File: config.mk
export PLATFORM = ihp-sg13g2
export DESIGN_NAME = deflation_sequencer_flat
export DESIGN_NICKNAME = d
export VERILOG_FILES = /design/src/rtl/deflation_sequencer_if.sv /design/src/rtl/deflation_sequencer.sv /design/src/flat_wrapper.sv
export SDC_FILE = /design/constraint.sdc
export NUM_CORES = 1
export LEC_CHECK = 0
export ABC_CLOCK_PERIOD_IN_PS = 2710
export BUFFER_PORTS_ARGS = -buffer_cell sg13g2_buf_2
export CORE_MARGIN = 17
export CORE_UTILIZATION = 50
export DETAILED_ROUTE_END_ITERATION = 7
export PLACE_DENSITY = 0.71
export SKIP_LAST_GASP = 1
export SLEW_MARGIN = 20
export SYNTH_ARGS = -nofsm -noshare
export SYNTH_HDL_FRONTEND = slang
export SYNTH_SLANG_ARGS = --single-unit
File: constraint.sdc
create_clock -name clk -period 2.71 [get_ports clk]
set_input_delay 0 -clock clk [delete_from_list [all_inputs] [get_ports clk]]
set_output_delay 0 -clock clk [all_outputs]
set_load 0.02 [all_outputs]
File: src/rtl/deflation_sequencer_if.sv
`default_nettype none
// ============================================================================
// Module   : deflation_sequencer_if
// Purpose  : Bundles the run-control, engine handshake and matrix-control
//            signals of the deflation sequencer.
// Ports    : (interface signals)
//   start, num_comp        run request and component count
//   eig_start, eig_done    eigenvector engine handshake
//   vec_wr_en, vec_wr_idx  eigenvector/eigenvalue store strobe and slot
//   upd_start, upd_done    covariance updater handshake
//   cov_sel, cov_load      working-matrix select and deflated-matrix latch
//   comp_idx, busy, done, timeout_err   status
// Modports : master = sequencer side, slave = environment side.
// Revision : 1.0 - initial release
// ============================================================================
interface deflation_sequencer_if #(
  parameter int IDX_W = 3
);
  logic             start;
  logic [IDX_W:0]   num_comp;
  logic             eig_start;
  logic             eig_done;
  logic             vec_wr_en;
  logic [IDX_W-1:0] vec_wr_idx;
  logic             upd_start;
  logic             upd_done;
  logic             cov_sel;
  logic             cov_load;
  logic [IDX_W-1:0] comp_idx;
  logic             busy;
  logic             done;
  logic             timeout_err;

  modport master (
    input  start, num_comp, eig_done, upd_done,
    output eig_start, vec_wr_en, vec_wr_idx, upd_start, cov_sel, cov_load,
           comp_idx, busy, done, timeout_err
  );

  modport slave (
    output start, num_comp, eig_done, upd_done,
    input  eig_start, vec_wr_en, vec_wr_idx, upd_start, cov_sel, cov_load,
           comp_idx, busy, done, timeout_err
  );
endinterface
`default_nettype wire

File: src/rtl/deflation_sequencer.sv
`default_nettype none
// ============================================================================
// Module   : deflation_sequencer
// Purpose  : Eigen-decomposition-by-deflation controller. For each of K
//            components: start the eigenvector engine, store its result,
//            run the covariance updater, reload the deflated matrix.
// Ports    :
//   clk   in  system clock, rising edge
//   rst   in  synchronous reset, active low
//   bus   deflation_sequencer_if.master (handshakes, strobes, status)
// Revision : 1.0 - initial release
// ============================================================================
module deflation_sequencer #(
  parameter int MAX_COMP = 8,
  parameter int IDX_W    = 3,
  parameter int TIMEOUT  = 4096,
  parameter int TO_W     = 13
) (
  input wire clk,
  input wire rst,
  deflation_sequencer_if.master bus
);

  typedef enum logic [2:0] {
    S_IDLE     = 3'd0,
    S_EIG_GO   = 3'd1,
    S_EIG_WAIT = 3'd2,
    S_STORE    = 3'd3,
    S_UPD_WAIT = 3'd4,
    S_LOAD     = 3'd5,
    S_NEXT     = 3'd6,
    S_FIN      = 3'd7
  } state_t;

  localparam logic [IDX_W:0]   C_MAX_COMP = (IDX_W+1)'(MAX_COMP);
  localparam logic [IDX_W:0]   C_K_ONE    = (IDX_W+1)'(1);
  localparam logic [IDX_W-1:0] C_IDX_ONE  = IDX_W'(1);
  localparam logic [TO_W-1:0]  C_TIMEOUT  = TO_W'(TIMEOUT);
  localparam logic [TO_W-1:0]  C_CNT_ONE  = TO_W'(1);

  state_t           state_q, state_d;
  logic [IDX_W:0]   k_q, k_d;
  logic [IDX_W-1:0] idx_q, idx_d;
  logic [TO_W-1:0]  cnt_q, cnt_d;
  logic             sel_q, sel_d;
  logic             terr_q, terr_d;
  logic             bad_q, bad_d;     // done pulse for a rejected start
  logic             legal_w;
  logic             last_w;
  logic [TO_W-1:0]  cnt_inc_w;

  always_comb begin
    state_d   = state_q;
    k_d       = k_q;
    idx_d     = idx_q;
    cnt_d     = cnt_q;
    sel_d     = sel_q;
    terr_d    = terr_q;
    bad_d     = 1'b0;
    legal_w   = (bus.num_comp != '0) && (bus.num_comp <= C_MAX_COMP);
    last_w    = ({1'b0, idx_q} == (k_q - C_K_ONE));
    cnt_inc_w = cnt_q + C_CNT_ONE;

    case (state_q)
      S_IDLE: begin
        if (bus.start) begin
          if (legal_w) begin
            k_d     = bus.num_comp;
            idx_d   = '0;
            sel_d   = 1'b0;
            terr_d  = 1'b0;
            state_d = S_EIG_GO;
          end else begin
            bad_d = 1'b1;
          end
        end
      end
      S_EIG_GO: begin
        cnt_d   = '0;
        state_d = S_EIG_WAIT;
      end
      S_EIG_WAIT: begin
        if (bus.eig_done) begin
          state_d = S_STORE;
        end else begin
          cnt_d = cnt_inc_w;
          if (cnt_inc_w >= C_TIMEOUT) begin
            terr_d  = 1'b1;
            state_d = S_IDLE;
          end
        end
      end
      S_STORE: begin
        // The final component is never deflated.
        if (last_w) begin
          state_d = S_FIN;
        end else begin
          cnt_d   = '0;
          state_d = S_UPD_WAIT;
        end
      end
      S_UPD_WAIT: begin
        if (bus.upd_done) begin
          state_d = S_LOAD;
        end else begin
          cnt_d = cnt_inc_w;
          if (cnt_inc_w >= C_TIMEOUT) begin
            terr_d  = 1'b1;
            state_d = S_IDLE;
          end
        end
      end
      S_LOAD: begin
        // From here on the engine works on the deflated register.
        sel_d   = 1'b1;
        state_d = S_NEXT;
      end
      S_NEXT: begin
        idx_d   = idx_q + C_IDX_ONE;
        state_d = S_EIG_GO;
      end
      S_FIN: begin
        state_d = S_IDLE;
      end
      default: begin
        state_d = S_IDLE;
      end
    endcase
  end

  always_ff @(posedge clk) begin
    if (!rst) begin
      state_q <= S_IDLE;
      k_q     <= '0;
      idx_q   <= '0;
      cnt_q   <= '0;
      sel_q   <= 1'b0;
      terr_q  <= 1'b0;
      bad_q   <= 1'b0;
    end else begin
      state_q <= state_d;
      k_q     <= k_d;
      idx_q   <= idx_d;
      cnt_q   <= cnt_d;
      sel_q   <= sel_d;
      terr_q  <= terr_d;
      bad_q   <= bad_d;
    end
  end

  // Outputs decode registered state only, so no input reaches an output
  // without passing through a flop.
  assign bus.eig_start   = (state_q == S_EIG_GO);
  assign bus.vec_wr_en   = (state_q == S_STORE);
  assign bus.vec_wr_idx  = idx_q;
  assign bus.upd_start   = (state_q == S_UPD_WAIT);
  assign bus.cov_load    = (state_q == S_LOAD);
  assign bus.cov_sel     = sel_q;
  assign bus.comp_idx    = idx_q;
  assign bus.busy        = (state_q != S_IDLE);
  assign bus.done        = (state_q == S_FIN) | bad_q;
  assign bus.timeout_err = terr_q;

endmodule
`default_nettype wire

File: src/flat_wrapper.sv
// flat-port wrapper written by rule: the top's interface ports become plain ports
module deflation_sequencer_flat 
#(
  parameter int MAX_COMP = 8,
  parameter int IDX_W    = 3,
  parameter int TIMEOUT  = 4096,
  parameter int TO_W     = 13
)
  (clk, rst, bus_start, bus_num_comp, bus_eig_done, bus_upd_done, bus_eig_start, bus_vec_wr_en, bus_vec_wr_idx, bus_upd_start, bus_cov_sel, bus_cov_load, bus_comp_idx, bus_busy, bus_done, bus_timeout_err);
  deflation_sequencer_if #(.IDX_W(IDX_W)) bus_i ();
  input wire clk;
  input wire rst;
  input wire logic [$bits(bus_i.start)-1:0] bus_start;
  input wire logic [$bits(bus_i.num_comp)-1:0] bus_num_comp;
  input wire logic [$bits(bus_i.eig_done)-1:0] bus_eig_done;
  input wire logic [$bits(bus_i.upd_done)-1:0] bus_upd_done;
  output wire logic [$bits(bus_i.eig_start)-1:0] bus_eig_start;
  output wire logic [$bits(bus_i.vec_wr_en)-1:0] bus_vec_wr_en;
  output wire logic [$bits(bus_i.vec_wr_idx)-1:0] bus_vec_wr_idx;
  output wire logic [$bits(bus_i.upd_start)-1:0] bus_upd_start;
  output wire logic [$bits(bus_i.cov_sel)-1:0] bus_cov_sel;
  output wire logic [$bits(bus_i.cov_load)-1:0] bus_cov_load;
  output wire logic [$bits(bus_i.comp_idx)-1:0] bus_comp_idx;
  output wire logic [$bits(bus_i.busy)-1:0] bus_busy;
  output wire logic [$bits(bus_i.done)-1:0] bus_done;
  output wire logic [$bits(bus_i.timeout_err)-1:0] bus_timeout_err;
  assign bus_i.start = bus_start;
  assign bus_i.num_comp = bus_num_comp;
  assign bus_i.eig_done = bus_eig_done;
  assign bus_i.upd_done = bus_upd_done;
  assign bus_eig_start = bus_i.eig_start;
  assign bus_vec_wr_en = bus_i.vec_wr_en;
  assign bus_vec_wr_idx = bus_i.vec_wr_idx;
  assign bus_upd_start = bus_i.upd_start;
  assign bus_cov_sel = bus_i.cov_sel;
  assign bus_cov_load = bus_i.cov_load;
  assign bus_comp_idx = bus_i.comp_idx;
  assign bus_busy = bus_i.busy;
  assign bus_done = bus_i.done;
  assign bus_timeout_err = bus_i.timeout_err;
  deflation_sequencer #(.MAX_COMP(MAX_COMP), .IDX_W(IDX_W), .TIMEOUT(TIMEOUT), .TO_W(TO_W)) u_core (.clk(clk), .rst(rst), .bus(bus_i));
endmodule
File: ihp-sg13g2_excerpts/config.mk
# Some lines of ihp-sg13g2/config.mk
# A value set with ?= is a default, which the design's own settings replace.
export DONT_USE_CELLS += \
sg13g2_lgcp_1 \
sg13g2_sighold \
sg13g2_slgcp_1 \
sg13g2_dfrbp_2
export IO_PLACER_V ?= Metal2
export IO_PLACER_H ?= Metal3
export MIN_ROUTING_LAYER    ?= Metal2
export MAX_ROUTING_LAYER    ?= Metal5
File: ihp-sg13g2_excerpts/tech.lef
# Some lines of ihp-sg13g2/lef/sg13g2_tech.lef
LAYER Metal1
  TYPE ROUTING ;
  DIRECTION HORIZONTAL ;
  PITCH 0.42 ;
  WIDTH 0.16 ;
END Metal1
LAYER Metal2
  TYPE ROUTING ;
  DIRECTION VERTICAL ;
  PITCH 0.48 ;
  WIDTH 0.20 ;
END Metal2
LAYER Metal3
  TYPE ROUTING ;
  DIRECTION HORIZONTAL ;
  PITCH 0.42 ;
  WIDTH 0.20 ;
END Metal3
LAYER Metal4
  TYPE ROUTING ;
  DIRECTION VERTICAL ;
  PITCH 0.48 ;
  WIDTH 0.20 ;
END Metal4
LAYER Metal5
  TYPE ROUTING ;
  DIRECTION HORIZONTAL ;
  PITCH 0.42 ;
  WIDTH 0.20 ;
END Metal5
# Some lines of ihp-sg13g2/lef/sg13g2_stdcell.lef
SITE CoreSite
  CLASS CORE ;
  SIZE 0.48 BY 3.78 ;
END CoreSite
File: ihp-sg13g2_excerpts/setRC.tcl
# Some lines of ihp-sg13g2/setRC.tcl
# kohm/um and pF/um, for estimates until the routed wires are extracted.
set_layer_rc -layer Metal2 -resistance 2.53519E-03 -capacitance 1.69121E-04
set_layer_rc -layer Metal3 -resistance 1.54329E-03 -capacitance 1.82832E-04
set_layer_rc -layer Metal4 -resistance 6.31424E-04 -capacitance 1.66454E-04
set_layer_rc -layer Metal5 -resistance 6.84051E-04 -capacitance 8.57431E-05
set_wire_rc -signal -resistance 2.07259E-03 -capacitance 1.73072E-04
set_wire_rc -clock -resistance 2.48603E-03 -capacitance 1.44812E-04
File: ihp-sg13g2_excerpts/cells.lib
/* Parts of the Liberty data used for synthesis and timing (excerpt, values as in the source). It
   holds, for a selection of cell families, the type with the most instances after synthesis of run
   1. It also covers part of the worst setup path after layout of run 1. Some of that path's arcs
   have their delay table, with only the index points near the path's slews and loads. Where several
   tables fit an arc's edges, the slowest sets its delay; tables that set no delay on this path are
   left out. The other tables are samples, cut to their first index points. Other cells, attributes
   and tables are omitted. */
/* ihp-sg13g2/lib/sg13g2_stdcell_typ_1p20V_25C.lib */
library (sg13g2_stdcell_typ_1p20V_25C) {
  delay_model : table_lookup;
  capacitive_load_unit (1,pf);
  leakage_power_unit : "1pW";
  time_unit : "1ns";
  voltage_unit : "1V";
  nom_temperature : 25;
  nom_voltage : 1.2;
  operating_conditions (sg13g2_stdcell_typ_1p20V_25C) {
    process : 1;
    temperature : 25;
    voltage : 1.2;
  }
  lu_table_template (TIMING_DELAY_7x7ds1) {
    variable_1 : input_net_transition;
    variable_2 : total_output_net_capacitance;
  }
  power_lut_template (passive_POWER_7x1ds1) {
    variable_1 : input_transition_time;
  }
  cell (sg13g2_a21oi_1) {
    area : 9.072;
    cell_leakage_power : 114.477;
    pin (Y) {
      direction : "output";
      function : "!((A1*A2)+B1)";
      max_capacitance : 0.3;
    }
    pin (A1) {
      direction : "input";
      capacitance : 0.00301392;
    }
    pin (A2) {
      direction : "input";
      capacitance : 0.00304949;
    }
    pin (B1) {
      direction : "input";
      capacitance : 0.00287829;
    }
  }
  cell (sg13g2_a21oi_2) {
    area : 14.5152;
    pin (Y) {
      direction : "output";
      function : "!((A1*A2)+B1)";
      max_capacitance : 0.6;
      timing () {
        related_pin : "A1";
        timing_sense : negative_unate;
        timing_type : combinational;
        cell_fall (TIMING_DELAY_7x7ds1) {
          index_1 ("0.174, 0.3294");
          index_2 ("0.001, 0.0468, 0.078");
          values ( \
            "0.0806653, 0.212489, 0.280869", \
            "0.103948, 0.270867, 0.350547" \
          );
        }
      }
    }
    pin (A1) {
      direction : "input";
      capacitance : 0.00581304;
    }
    pin (A2) {
      direction : "input";
      capacitance : 0.00608028;
    }
    pin (B1) {
      direction : "input";
      capacitance : 0.00564011;
    }
  }
  cell (sg13g2_a221oi_1) {
    area : 14.5152;
    pin (Y) {
      direction : "output";
      function : "!((A1*A2)+(B1*B2)+C1)";
      max_capacitance : 0.3;
      timing () {
        related_pin : "B2";
        timing_sense : negative_unate;
        timing_type : combinational;
        when : "(A1 * !A2 * B1 * !C1)";
        cell_rise (TIMING_DELAY_7x7ds1) {
          index_1 ("0.0966, 0.174");
          index_2 ("0.001, 0.0234");
          values ( \
            "0.136267, 0.33759", \
            "0.157489, 0.364341" \
          );
        }
      }
    }
    pin (A1) {
      direction : "input";
      capacitance : 0.00296655;
    }
    pin (A2) {
      direction : "input";
      capacitance : 0.00300247;
    }
    pin (B1) {
      direction : "input";
      capacitance : 0.00292453;
    }
    pin (B2) {
      direction : "input";
      capacitance : 0.00302059;
    }
    pin (C1) {
      direction : "input";
      capacitance : 0.0028559;
    }
  }
  cell (sg13g2_buf_1) {
    area : 7.2576;
    pin (X) {
      direction : "output";
      function : "A";
      max_capacitance : 0.3;
      timing () {
        related_pin : "A";
        timing_sense : positive_unate;
        timing_type : combinational;
        cell_fall (TIMING_DELAY_7x7ds1) {
          index_1 ("0.0186, 0.0966, 0.174");
          index_2 ("0.0234, 0.039, 0.0648, 0.108");
          values ( \
            "0.107891, 0.142774, 0.200168, 0.296146", \
            "0.142136, 0.177085, 0.234525, 0.330515", \
            "0.163464, 0.198522, 0.256115, 0.352066" \
          );
        }
      }
    }
    pin (A) {
      direction : "input";
      capacitance : 0.00226339;
    }
  }
  cell (sg13g2_dfrbpq_1) {
    area : 48.9888;
    cell_leakage_power : 510.516;
    pin (Q) {
      direction : "output";
      function : "IQ";
      max_capacitance : 0.3;
      timing () {
        related_pin : "CLK";
        timing_sense : non_unate;
        timing_type : rising_edge;
        cell_fall (TIMING_DELAY_7x7ds1) {
          index_1 ("0.0186, 0.0966");
          index_2 ("0.001, 0.0234");
          values ( \
            "0.154285, 0.209118", \
            "0.191894, 0.246853" \
          );
        }
      }
    }
    pin (CLK) {
      direction : "input";
      capacitance : 0.00276968;
      internal_power () {
        rise_power (passive_POWER_7x1ds1) {
          index_1 ("0.0186, 0.0966");
          values ( \
            "0.0110468, 0.0106605" \
          );
        }
      }
    }
    pin (D) {
      direction : "input";
      capacitance : 0.00141962;
    }
    pin (RESET_B) {
      direction : "input";
      capacitance : 0.00508666;
    }
    ff (IQ,IQN) {
      clear : "RESET_B'";
      clocked_on : "CLK";
      next_state : "D";
    }
  }
  cell (sg13g2_inv_1) {
    area : 5.4432;
    cell_leakage_power : 63.0032;
    pin (Y) {
      direction : "output";
      function : "!(A)";
      max_capacitance : 0.3;
    }
    pin (A) {
      direction : "input";
      capacitance : 0.00286745;
    }
  }
  cell (sg13g2_mux2_1) {
    area : 18.144;
    pin (X) {
      direction : "output";
      function : "(!S*A0)+(S*A1)";
      max_capacitance : 0.3;
      timing () {
        related_pin : "A1";
        timing_sense : positive_unate;
        timing_type : combinational;
        cell_fall (TIMING_DELAY_7x7ds1) {
          index_1 ("0.0186, 0.0966, 0.174");
          index_2 ("0.001, 0.0234");
          values ( \
            "0.0969935, 0.171768", \
            "0.128675, 0.204437", \
            "0.152699, 0.230586" \
          );
        }
      }
    }
    pin (A0) {
      direction : "input";
      capacitance : 0.00278055;
    }
    pin (A1) {
      direction : "input";
      capacitance : 0.00288461;
    }
    pin (S) {
      direction : "input";
      capacitance : 0.00505031;
    }
  }
  cell (sg13g2_nor2_1) {
    area : 7.2576;
    cell_leakage_power : 82.9235;
    pin (Y) {
      direction : "output";
      function : "!(A+B)";
      max_capacitance : 0.3;
    }
    pin (A) {
      direction : "input";
      capacitance : 0.00304068;
    }
    pin (B) {
      direction : "input";
      capacitance : 0.00291906;
    }
  }
  cell (sg13g2_o21ai_1) {
    area : 9.072;
    pin (Y) {
      direction : "output";
      function : "!((A1+A2)*B1)";
      max_capacitance : 0.3;
      timing () {
        related_pin : "A2";
        timing_sense : negative_unate;
        timing_type : combinational;
        cell_rise (TIMING_DELAY_7x7ds1) {
          index_1 ("0.0186, 0.0966");
          index_2 ("0.001, 0.0234, 0.039, 0.0648");
          values ( \
            "0.0584838, 0.216364, 0.323736, 0.501108", \
            "0.0878974, 0.251992, 0.359716, 0.537206" \
          );
        }
      }
    }
    pin (A1) {
      direction : "input";
      capacitance : 0.00337155;
    }
    pin (A2) {
      direction : "input";
      capacitance : 0.0033406;
    }
    pin (B1) {
      direction : "input";
      capacitance : 0.00320963;
    }
  }
  cell (sg13g2_or2_1) {
    area : 9.072;
    cell_leakage_power : 114.895;
    pin (X) {
      direction : "output";
      function : "(A+B)";
      max_capacitance : 0.3;
    }
    pin (A) {
      direction : "input";
      capacitance : 0.00246875;
    }
    pin (B) {
      direction : "input";
      capacitance : 0.00229712;
    }
  }
  cell (sg13g2_or3_1) {
    area : 12.7008;
    pin (X) {
      direction : "output";
      function : "(A+B+C)";
      max_capacitance : 0.3;
      timing () {
        related_pin : "A";
        timing_sense : positive_unate;
        timing_type : combinational;
        cell_fall (TIMING_DELAY_7x7ds1) {
          index_1 ("0.0186, 0.0966");
          index_2 ("0.001, 0.0234");
          values ( \
            "0.132965, 0.207909", \
            "0.159973, 0.235072" \
          );
        }
      }
    }
    pin (A) {
      direction : "input";
      capacitance : 0.00259423;
    }
    pin (B) {
      direction : "input";
      capacitance : 0.00252763;
    }
    pin (C) {
      direction : "input";
      capacitance : 0.00240308;
    }
  }
}
== Use of the excerpt's cells after synthesis of run 1 ==
Instances and area
  dfrbpq_1: number 26, area 1273.7 um^2
  a21oi_1: number 18, area 163.3 um^2
  inv_1: number 18, area 98.0 um^2
  nor2_1: number 13, area 94.3 um^2
  a221oi_1: number 11, area 159.7 um^2
  or2_1: number 10, area 90.7 um^2
  mux2_1: number 8, area 145.2 um^2
  buf_1: number 8, area 58.1 um^2
  o21ai_1: number 7, area 63.5 um^2
  or3_1: number 2, area 25.4 um^2
  a21oi_2: number 1, area 14.5 um^2
  types not in the excerpt (19): number 79, area 787.4 um^2
  all cells: number 201, area 2973.7 um^2

== Worst setup path after layout of run 1, arc by arc ==
Extracted parasitics: loads include the wires, and delays are computed at the effective capacitance, not at the whole load.
Launch
  kind: reg-to-reg
  launch clock arrival: 0.1932 ns
Arcs
  dfrbpq_1: pins CLK to Q, transitions rise to fall, wire delay to the input 0.0000 ns, slew at the input 0.0473 ns, load capacitance 0.0224 pF, arc delay 0.2205 ns, arrival at the output 0.4137 ns
  or3_1: pins A to X, transitions fall to fall, wire delay to the input 0.0002 ns, slew at the input 0.0763 ns, load capacitance 0.0103 pF, arc delay 0.1841 ns, arrival at the output 0.5980 ns
  mux2_1: pins A1 to X, transitions fall to fall, wire delay to the input 0.0001 ns, slew at the input 0.0549 ns, load capacitance 0.0055 pF, arc delay 0.1268 ns, arrival at the output 0.7249 ns
  o21ai_1: pins A2 to Y, transitions fall to rise, wire delay to the input 0.0000 ns, slew at the input 0.0420 ns, load capacitance 0.0279 pF, arc delay 0.2577 ns, arrival at the output 0.9826 ns
  a21oi_2: pins A1 to Y, transitions rise to fall, wire delay to the input 0.0007 ns, slew at the input 0.2985 ns, load capacitance 0.0219 pF, arc delay 0.1720 ns, arrival at the output 1.1553 ns
  buf_1: pins A to X, transitions fall to fall, wire delay to the input 0.0002 ns, slew at the input 0.1238 ns, load capacitance 0.0408 pF, arc delay 0.1883 ns, arrival at the output 1.3438 ns
  a221oi_1: pins B2 to Y, transitions fall to rise, wire delay to the input 0.0005 ns, slew at the input 0.1317 ns, load capacitance 0.0049 pF, arc delay 0.1811 ns, arrival at the output 1.5254 ns
At the end point
  data arrival time: 1.5254 ns
  required time: 2.7593 ns
  slack: 1.2339 ns

==> results of run 1 <==
[worst max-delay path by stage]
stage	startpoint	to	slack, ns	depth (start not counted)
2_1_floorplan	u_core.bus.comp_idx[1]	u_core.bus.timeout_err	1.57	6
3_3_place_gp	u_core.k_q[0]	u_core.cnt_q[3]	1.28	6
3_5_place_dp	u_core.k_q[0]	u_core.cnt_q[3]	1.25	6
4_1_cts	u_core.k_q[0]	u_core.cnt_q[3]	1.23	6
5_1_grt	u_core.k_q[0]	u_core.cnt_q[3]	1.08	6
6_report	u_core.k_q[0]	u_core.cnt_q[3]	1.23	6
[routing by layer]
metal / routed length (microns) / share of wire, % / vias up / track usage [%]
Metal1: - / - / 815 / -
Metal2: 3010 / 52 / 698 / 17.9
Metal3: 2450 / 43 / 55 / 10.4
Metal4: 285 / 5.0 / 0 / 0
Metal5: 0 / 0 / - / 0
[report_power, final]
group	internal [W]	switching (W)
Sequential	0.000527	0.00000426
Clock	0.0000705	0.0000848
Combinational	0.0000316	0.0000513
Total	0.000629	0.000140
[final cells by class]
type / count / area [sq um] / area share (%)
multi-input cells: 144 / 1500 / 43.2
flip-flops and latches: 26 / 1270 / 36.8
repair buffers: 36 / 319 / 9.23
tie cells: 26 / 189 / 5.46
inverters: 18 / 98.0 / 2.83
clock buffers: 5 / 72.6 / 2.10
clock inverters: 2 / 10.9 / 0.315
[cells by family after synthesis]
| group | Yosys count | share of synthesized area [%] |
|---|---|---|
| xor+xnor | 4 | 1.95 |
| compound gates | 42 | 15.5 |
| flops | 26 | 42.8 |
| other cells | 1 | 0.244 |
| mux | 8 | 4.88 |
| buf+inv | 30 | 6.65 |
| simple gates | 90 | 27.9 |
[worst reg2reg max path: stages, from the launching register on]
cell and delay, ns:
dfrbpq_1 0.22, or3_1 0.18, mux2_1 0.13, o21ai_1 0.26
a21oi_2 0.17, buf_1 0.19, a221oi_1 0.18
[metrics by stage]
stage | cell area (sq um) | total power (W) | worst slack (ns)
3_3_place_gp | 3340 | 0.000617 | 1.28
3_5_place_dp | 3340 | 0.000619 | 1.25
4_1_cts | 3460 | 0.000773 | 1.23
5_1_grt | 3460 | 0.000797 | 1.08
2_1_floorplan | 3160 | 0.000596 | 1.57
6_report | 3460 | 0.000770 | 1.23
[sequential cells by signal, summed over array words and instances (netlist names)]
| register | cells |
|---|---|
| u_core.state_q | 3 |
| u_core.bus.timeout_err | 1 |
| u_core.cnt_q | 13 |
| u_core.bad_q | 1 |
| u_core.bus.comp_idx | 3 |
| u_core.bus.cov_sel | 1 |
| u_core.k_q | 4 |
[placed cells by master, fill, tap and decap left out, drive strengths merged, types with 2 or more instances in the layout]
cell type / count
nor2b: 6
xnor2: 3
a22oi: 2
nor3: 10
nor2: 14
tiehi: 26
mux2: 8
or2: 10
o21ai: 7
nand3: 8
nor4: 4
nand4: 8
dfrbpq: 26
and2: 9
a21oi: 19
or3: 2
a21o: 3
buf: 39
and3: 4
a221oi: 11
dlygate4sd3: 2
inv: 20
nand2: 9
nand2b: 4
==> flow_summary.toml, run 1 <==
[status]
outcome = "finished, final reports clean"

[clock_tree]
htreeDepth = 2
cts_sinks = 26
cts_buffer_depth = 2
cts-resized-gates = 0
numCtsBuffers = 5
postCtsSetupBuffers = 0
cts-hold-fix-buffers = 2
cts.clk_slew.worst_paths_ns = 0.05
cts_tree = "done"
insertion_delay_ns = 0.20
clockRootBuffer = "buf_4"

[floorplan]
coreArea_sq_um = 5520
chipWidth_microns = 111
chipHeight_microns = 111
rows = 19
initial_utilization_pct = 53.9
tapCellCount = 0
ios = 23
dieArea_sq_um = 12300

[hold_path]
whs_path_depth = 3
worst_hold_path_type = "in -> reg"
whs_endpoint = "u_core.k_q[1]"
worstHoldStart = "bus_num_comp[1]"

[cells_and_area]
final_nets = 266
fin_util_pct = 62.7
fin_cells = 257
drive_above_1_share_pct = 11.3
num_antenna_cells = 0
syn_to_final_growth_pct = 16.3
fillers = 300

[timing]
rsz0062_at_grt = "no"
whs_ns = 0.0729
finalCritPeriodShare_pct = 54.5
finalSetupTns_ns = 0
finalCriticalPeriod_ns = 1.48
hold_viol = 0
fin_skew_ns = 0.00286
worst_slew_pin_slew_ns = 0.512
fanout_violations = 0
setup_violations = 0
report.final.slew_viol_count = 0
fmax_mhz = 677
relSlewSlack_pct = 79.6

[setup_path]
r2r-end = "u_core.cnt_q[3]"
slowest_delay_ns = 0.26
reg2reg_from = "u_core.k_q[0]"
reg2reg_depth = 6
path_cells = "or3_1, mux2_1, o21ai_1, a21oi_2, buf_1, a221oi_1"
crit_buf_inv = 1
crit_path_end_kind = "flop"
worstSetupPathType = "reg -> reg"
slowest_stage = "o21ai_1"
worstPathRequired_ns = 2.76
cp_top_family = "compound AO/OA/AOI/OAI gates"
path_max_fanout = 8
reg2reg_slack_ns = 1.23
arrival_ns = 1.53
cp-start-kind = "flop"

[logic_synthesis]
yosys_most_used_dff = "dfrbpq_1"
yosysUniqueCellTypes = 30
synth_top_area_cell = "dfrbpq_1"
yosys-top-cells-count = "dfrbpq_1 (26), a21oi_1 (18), inv_1 (18), nor2_1 (13), a221oi_1 (11)"
syn-cell-area_sq_um = 2970
ys_seq_area_share_pct = 42.8
yosysMostFrequentCell = "dfrbpq_1"
syn_avg_cell_area_sq_um = 14.8
yosys-top-cells-area = "dfrbpq_1 (43%), a21oi_1 (5.5%), a221oi_1 (5.4%)"
synth_cells = 201
ys_warn_count = 1
ys_ff_latch = 26
synth_top_area_share_pct = 42.8

[route]
firstDrtPassIters = 4
vias = 1568
drt_wl_total_microns = 5740
drc = 0
wl_per_cell_microns = 22.3
drt_iter0_drc = 101
viasPerCell = 6.10
drtAntennaViolNets = 0

[place]
portBuffers = 22
routabilityCongestion = 0.502
hpwl_microns = 4610
place_inst = 248

[global_routing]
grt_pass1_wl_microns = 9400
grt_antenna_before_repair = 0
grt_use_total_pct = 6.84
grt_overflow = 0
grt_max_degree = 9
grt_pass1_vias = 1548

[power]
ir_worst_vdd_uv = 3310
power_density_nw_per_um2 = 223
p_leak_nw = 140

[job]
cap_violations = 0
(Power assumes the default switching activity.)
==> inputs of run 2 (changes only) <==
--- a/config.mk
+++ b/config.mk
@@ -5,7 +5,7 @@
 export SDC_FILE = /design/constraint.sdc
 export NUM_CORES = 1
 export LEC_CHECK = 0
-export ABC_CLOCK_PERIOD_IN_PS = 2710
+export ABC_CLOCK_PERIOD_IN_PS = 1400
 export BUFFER_PORTS_ARGS = -buffer_cell sg13g2_buf_2
 export CORE_MARGIN = 17
 export CORE_UTILIZATION = 50
==> constraint.sdc (replaced) <==
create_clock -name clk -period 1.4 [get_ports clk]
set_input_delay 0 -clock clk [delete_from_list [all_inputs] [get_ports clk]]
set_output_delay 0 -clock clk [all_outputs]
set_load 0.02 [all_outputs]
==> flow_summary.toml, run 2 (synthesis gave the netlist of run 1 again) <==
[status]
outcome = "finished, final reports clean"

[clock_tree]
cts_tree = "done"
cts.clk_slew.worst_paths_ns = 0.05
numCtsBuffers = 5
insertion_delay_ns = 0.20
cts_sinks = 26
cts_buffer_depth = 2
postCtsSetupBuffers = 0
clockRootBuffer = "buf_4"
htreeDepth = 2

[place]
place_area_sq_um = 3360
hpwl_microns = 4410
routabilityCongestion = 0.488
portBuffers = 22

[cells_and_area]
syn_to_final_growth_pct = 16.5
regMostFlops = "u_core.cnt_q"
final_area_sq_um = 3470
fin_util_pct = 62.8
largest_reg_flops = 13
fillers = 313
num_antenna_cells = 0
most-common-layout-cells = "dfrbpq_1 (26), tiehi (26), buf_2 (23), inv_1 (20), a21oi_1 (18)"
final_nets = 268
drive_above_1_share_pct = 11.6
top_regs = "u_core.cnt_q (13), u_core.k_q (4)"

[global_routing]
grt_max_degree = 9
grt_pass1_wl_microns = 9490
grt_antenna_before_repair = 0
grt_pass1_vias = 1562
grt_use_total_pct = 6.75
grt_overflow = 0

[timing]
fmax_mhz = 767
finalSetupTns_ns = 0
fin_skew_ns = 0.00310
rsz0062_at_grt = "no"
fanout_violations = 0
worst_slew_pin_slew_ns = 0.263
setup_violations = 0
relSlewSlack_pct = 89.5
whs_ns = 0.0290
finalCritPeriodShare_pct = 93.2
hold_viol = 0
finalCriticalPeriod_ns = 1.30
report.final.slew_viol_count = 0

[setup_path]
path_max_fanout = 8
crit_path_end_kind = "flop"
worstPathRequired_ns = 1.45
reg2reg_from = "u_core.k_q[0]"
cp-start-kind = "flop"
slowest_stage = "dfrbpq_1"
worstSetupPathType = "reg -> reg"
crit_start = "u_core.k_q[0]"
arrival_ns = 1.36
slowest_delay_ns = 0.22
path_cells = "or3_1, mux2_1, o21ai_1, a21oi_2, buf_2, a221oi_1"

[floorplan]
rows = 19
coreArea_sq_um = 5520
ios = 23
chipWidth_microns = 111
initial_utilization_pct = 53.9
dieArea_sq_um = 12300
tapCellCount = 0
chipHeight_microns = 111

[route]
wl_metal3_microns = 2330
drtAntennaViolNets = 0
firstDrtPassIters = 4
drt_wl_total_microns = 5600
wl_per_cell_microns = 21.6
vias = 1570
metal2Wirelength_microns = 3040
drc = 0
wl_metal4_microns = 219
drt_iter0_drc = 97
viasPerCell = 6.06

[power]
power_density_nw_per_um2 = 430
ir_worst_vdd_uv = 3750
p_total_w = 0.00149
p_leak_nw = 137

[hold_path]
worst_hold_path_type = "in -> reg"
worstHoldStart = "rst"

[job]
cap_violations = 0
run 2: changes by cell type in the layout (fill, tap and decap cells not counted), sizes merged:
cell         delta
dlygate4sd3     -1
buf             +3
run 2: final cells by class:
| cell class | instances | area, sq um | share of cell area, % |
|---|---|---|---|
| multi-input combinational | 144 | 1500 | 43.1 |
| timing repair buffer | 38 | 327 | 9.42 |
| clock inverter | 2 | 10.9 | 0.314 |
| sequential | 26 | 1270 | 36.8 |
| inverter | 18 | 98.0 | 2.83 |
| clock buffer | 5 | 72.6 | 2.09 |
| tie | 26 | 189 | 5.45 |
run 2: path summary, 6_finish.rpt:
check             slack [ns]                 end  depth (start not counted)
setup / recovery         0.1     u_core.cnt_q[7]                          6
hold / removal          0.03     u_core.cnt_q[0]                          3
setup reg to reg         0.1     u_core.cnt_q[7]                          6
hold reg to reg         0.31  u_core.bus.cov_sel                          2
run 2: timing repair:
item / CTS / global route
hold buffers: 1 / 0
gates resized for setup: 0 / 1
hold endpoints to repair: 1 / 0
endpoints found under the setup margin: 0 / 6
run 2: worst max-delay path, delay by kind of cell, from the launching register on:
kind                   cells  cell delay [ns]
AO/OA/AOI/OAI              3             0.48
flip-flops                 1             0.22
AND/OR/NAND/NOR            1             0.18
buffers and inverters      1             0.16
multiplexers               1             0.12
run 2: layer usage:
metal	global-route usage [%]	vias up	part of all wire, %
Metal1	-	819	-
Metal3	10.2	54	42
Metal2	17.8	694	54
Metal4	0	3	3.9
Metal5	0	-	0.13
run 2: report_power, final:
| part | internal [W] | total, W | switching [W] |
|---|---|---|---|
| clock | 0.000137 | 0.000300 | 0.000164 |
| sequential | 0.00102 | 0.00103 | 0.00000927 |
| combinational | 0.0000624 | 0.000161 | 0.0000981 |
run 2: through the flow:
stage               setup slack, ns  std cells
global placement              0.136        251
floorplan                     0.260        226
finish                       0.0958        259
CTS                          0.0565        259
detailed placement           0.0769        251
global route                 0.0181        259
==> inputs of run 3 (changes only) <==
--- a/config.mk
+++ b/config.mk
@@ -11,6 +11,7 @@
 export CORE_UTILIZATION = 50
 export DETAILED_ROUTE_END_ITERATION = 7
 export PLACE_DENSITY = 0.71
+export SETUP_SLACK_MARGIN = 0.1
 export SKIP_LAST_GASP = 1
 export SLEW_MARGIN = 20
 export SYNTH_ARGS = -nofsm -noshare
==> flow_summary.toml, run 3 (synthesis gave the netlist of run 1 again) <==
[status]
outcome = "finished, final reports clean"

[cells_and_area]
fin_cells = 269
regMostFlops = "u_core.cnt_q"
num_antenna_cells = 0
syn_to_final_growth_pct = 19.3
drive_above_1_share_pct = 11.9
fin_util_pct = 64.3
final_nets = 278
most-common-layout-cells = "dfrbpq_1 (26), tiehi (26), buf_2 (23), buf_1 (23), inv_1 (20)"
final-seq-area_sq_um = 1270
top_regs = "u_core.cnt_q (13), u_core.k_q (4)"
multi_input_area_sq_um = 1500
fillers = 311
final_area_sq_um = 3550
largest_reg_flops = 13

[setup_path]
crit_path_end_kind = "flop"
cp-start-kind = "flop"
worstPathRequired_ns = 1.45
path_max_fanout = 8
worstSetupPathType = "reg -> reg"
arrival_ns = 1.30

[floorplan]
chipHeight_microns = 111
initial_utilization_pct = 53.9
dieArea_sq_um = 12300
rows = 19
coreArea_sq_um = 5520
chipWidth_microns = 111
tapCellCount = 0
ios = 23

[power]
p_leak_nw = 133
power_density_nw_per_um2 = 423
ir_worst_vdd_uv = 3860
p_total_w = 0.00150

[clock_tree]
insertion_delay_ns = 0.20
cts_sinks = 26
clockRootBuffer = "buf_4"
cts_buffer_depth = 2
htreeDepth = 2
cts_tree = "done"
numCtsBuffers = 5
cts.clk_slew.worst_paths_ns = 0.05

[global_routing]
grt_pass1_vias = 1560
grt_pass1_wl_microns = 9480
grt_antenna_before_repair = 0
grt_overflow = 0
grt_max_degree = 9
grt_use_total_pct = 6.74

[route]
drt_wl_total_microns = 5820
drc = 0
wl_per_cell_microns = 21.6
firstDrtPassIters = 4
drtAntennaViolNets = 0
top_signal_layer_used = "Metal4"
vias = 1615
wl_metal3_microns = 2440
drt_iter0_drc = 96
metal2Wirelength_microns = 3210
wl_metal4_microns = 167
viasPerCell = 6.00

[timing]
finalCriticalPeriod_ns = 1.25
rsz0062_at_grt = "yes"
fanout_violations = 0
finalSetupTns_ns = 0
finalCritPeriodShare_pct = 89.2
setup_violations = 0
report.final.slew_viol_count = 0
worst_slew_pin_slew_ns = 0.267
fmax_mhz = 801
relSlewSlack_pct = 89.3
fin_skew_ns = 0.00306
hold_viol = 0

[hold_path]
worst_hold_path_type = "in -> reg"

[place]
portBuffers = 22
routabilityCongestion = 0.488
place_area_sq_um = 3360
place_inst = 251
hpwl_microns = 4410

[job]
cap_violations = 0
run 3: cell types whose count changed in the layout (fill, tap and decap cells not counted), sizes merged:
cell  before  now
buf       42   52
run 3: critical path, cell delays in order (launching register included):
cell and delay (ns):
dfrbpq_1 0.23, or3_1 0.18, mux2_1 0.12, o21ai_1 0.17, a21oi_2 0.13, buf_4 0.12
a221oi_1 0.15
run 3: what timing repair did:
action | in CTS | in global routing
cloned | 0 | 0
pin swaps | 0 | 4
gates resized for setup | 1 | 2
hold buffers | 1 | 0
setup buffers | 0 | 10
hold endpoints to repair | 1 | 0
setup endpoints to repair | 6 | 18
run 3: final cells by class:
cell class	instances	share of cell area, %
multi-input combinational	144	42.2
sequential	26	35.9
tie	26	5.32
timing repair buffer	48	11.5
clock buffer	5	2.04
clock inverter	2	0.307
inverter	18	2.76
run 3: per-layer routing:
metal   vias to the layer above  GRT usage, %
Metal1                      835             -
Metal2                      737          17.6
Metal3                       43          10.3
Metal4                        0             0
Metal5                        -             0
run 3: metrics by stage:
step,hold WS [ns],worst slack (ns)
after floorplan,0.0900,0.260
after global placement,0.173,0.136
after detailed placement,0.178,0.0769
after CTS,0.0269,0.105
after global routing,0.0397,0.0836
final,0.0306,0.151
run 3: path summary, 6_finish.rpt:
check	startpoint	to	slack (ns)	cells after the start
worst min register to register	u_core.bus.cov_sel	u_core.bus.cov_sel	0.31	2
worst max register to register	u_core.k_q[0]	u_core.cnt_q[7]	0.15	6
worst min-delay path	rst	u_core.cnt_q[0]	0.03	3
worst max-delay path	u_core.k_q[0]	u_core.cnt_q[7]	0.15	6
run 3: power by group:
part | total (W) | internal (W) | switching, W
clock network | 0.000300 | 0.000136 | 0.000163
logic | 0.000172 | 0.0000706 | 0.000101
registers | 0.00103 | 0.00102 | 0.00000973
total | 0.00150 | 0.00123 | 0.000274
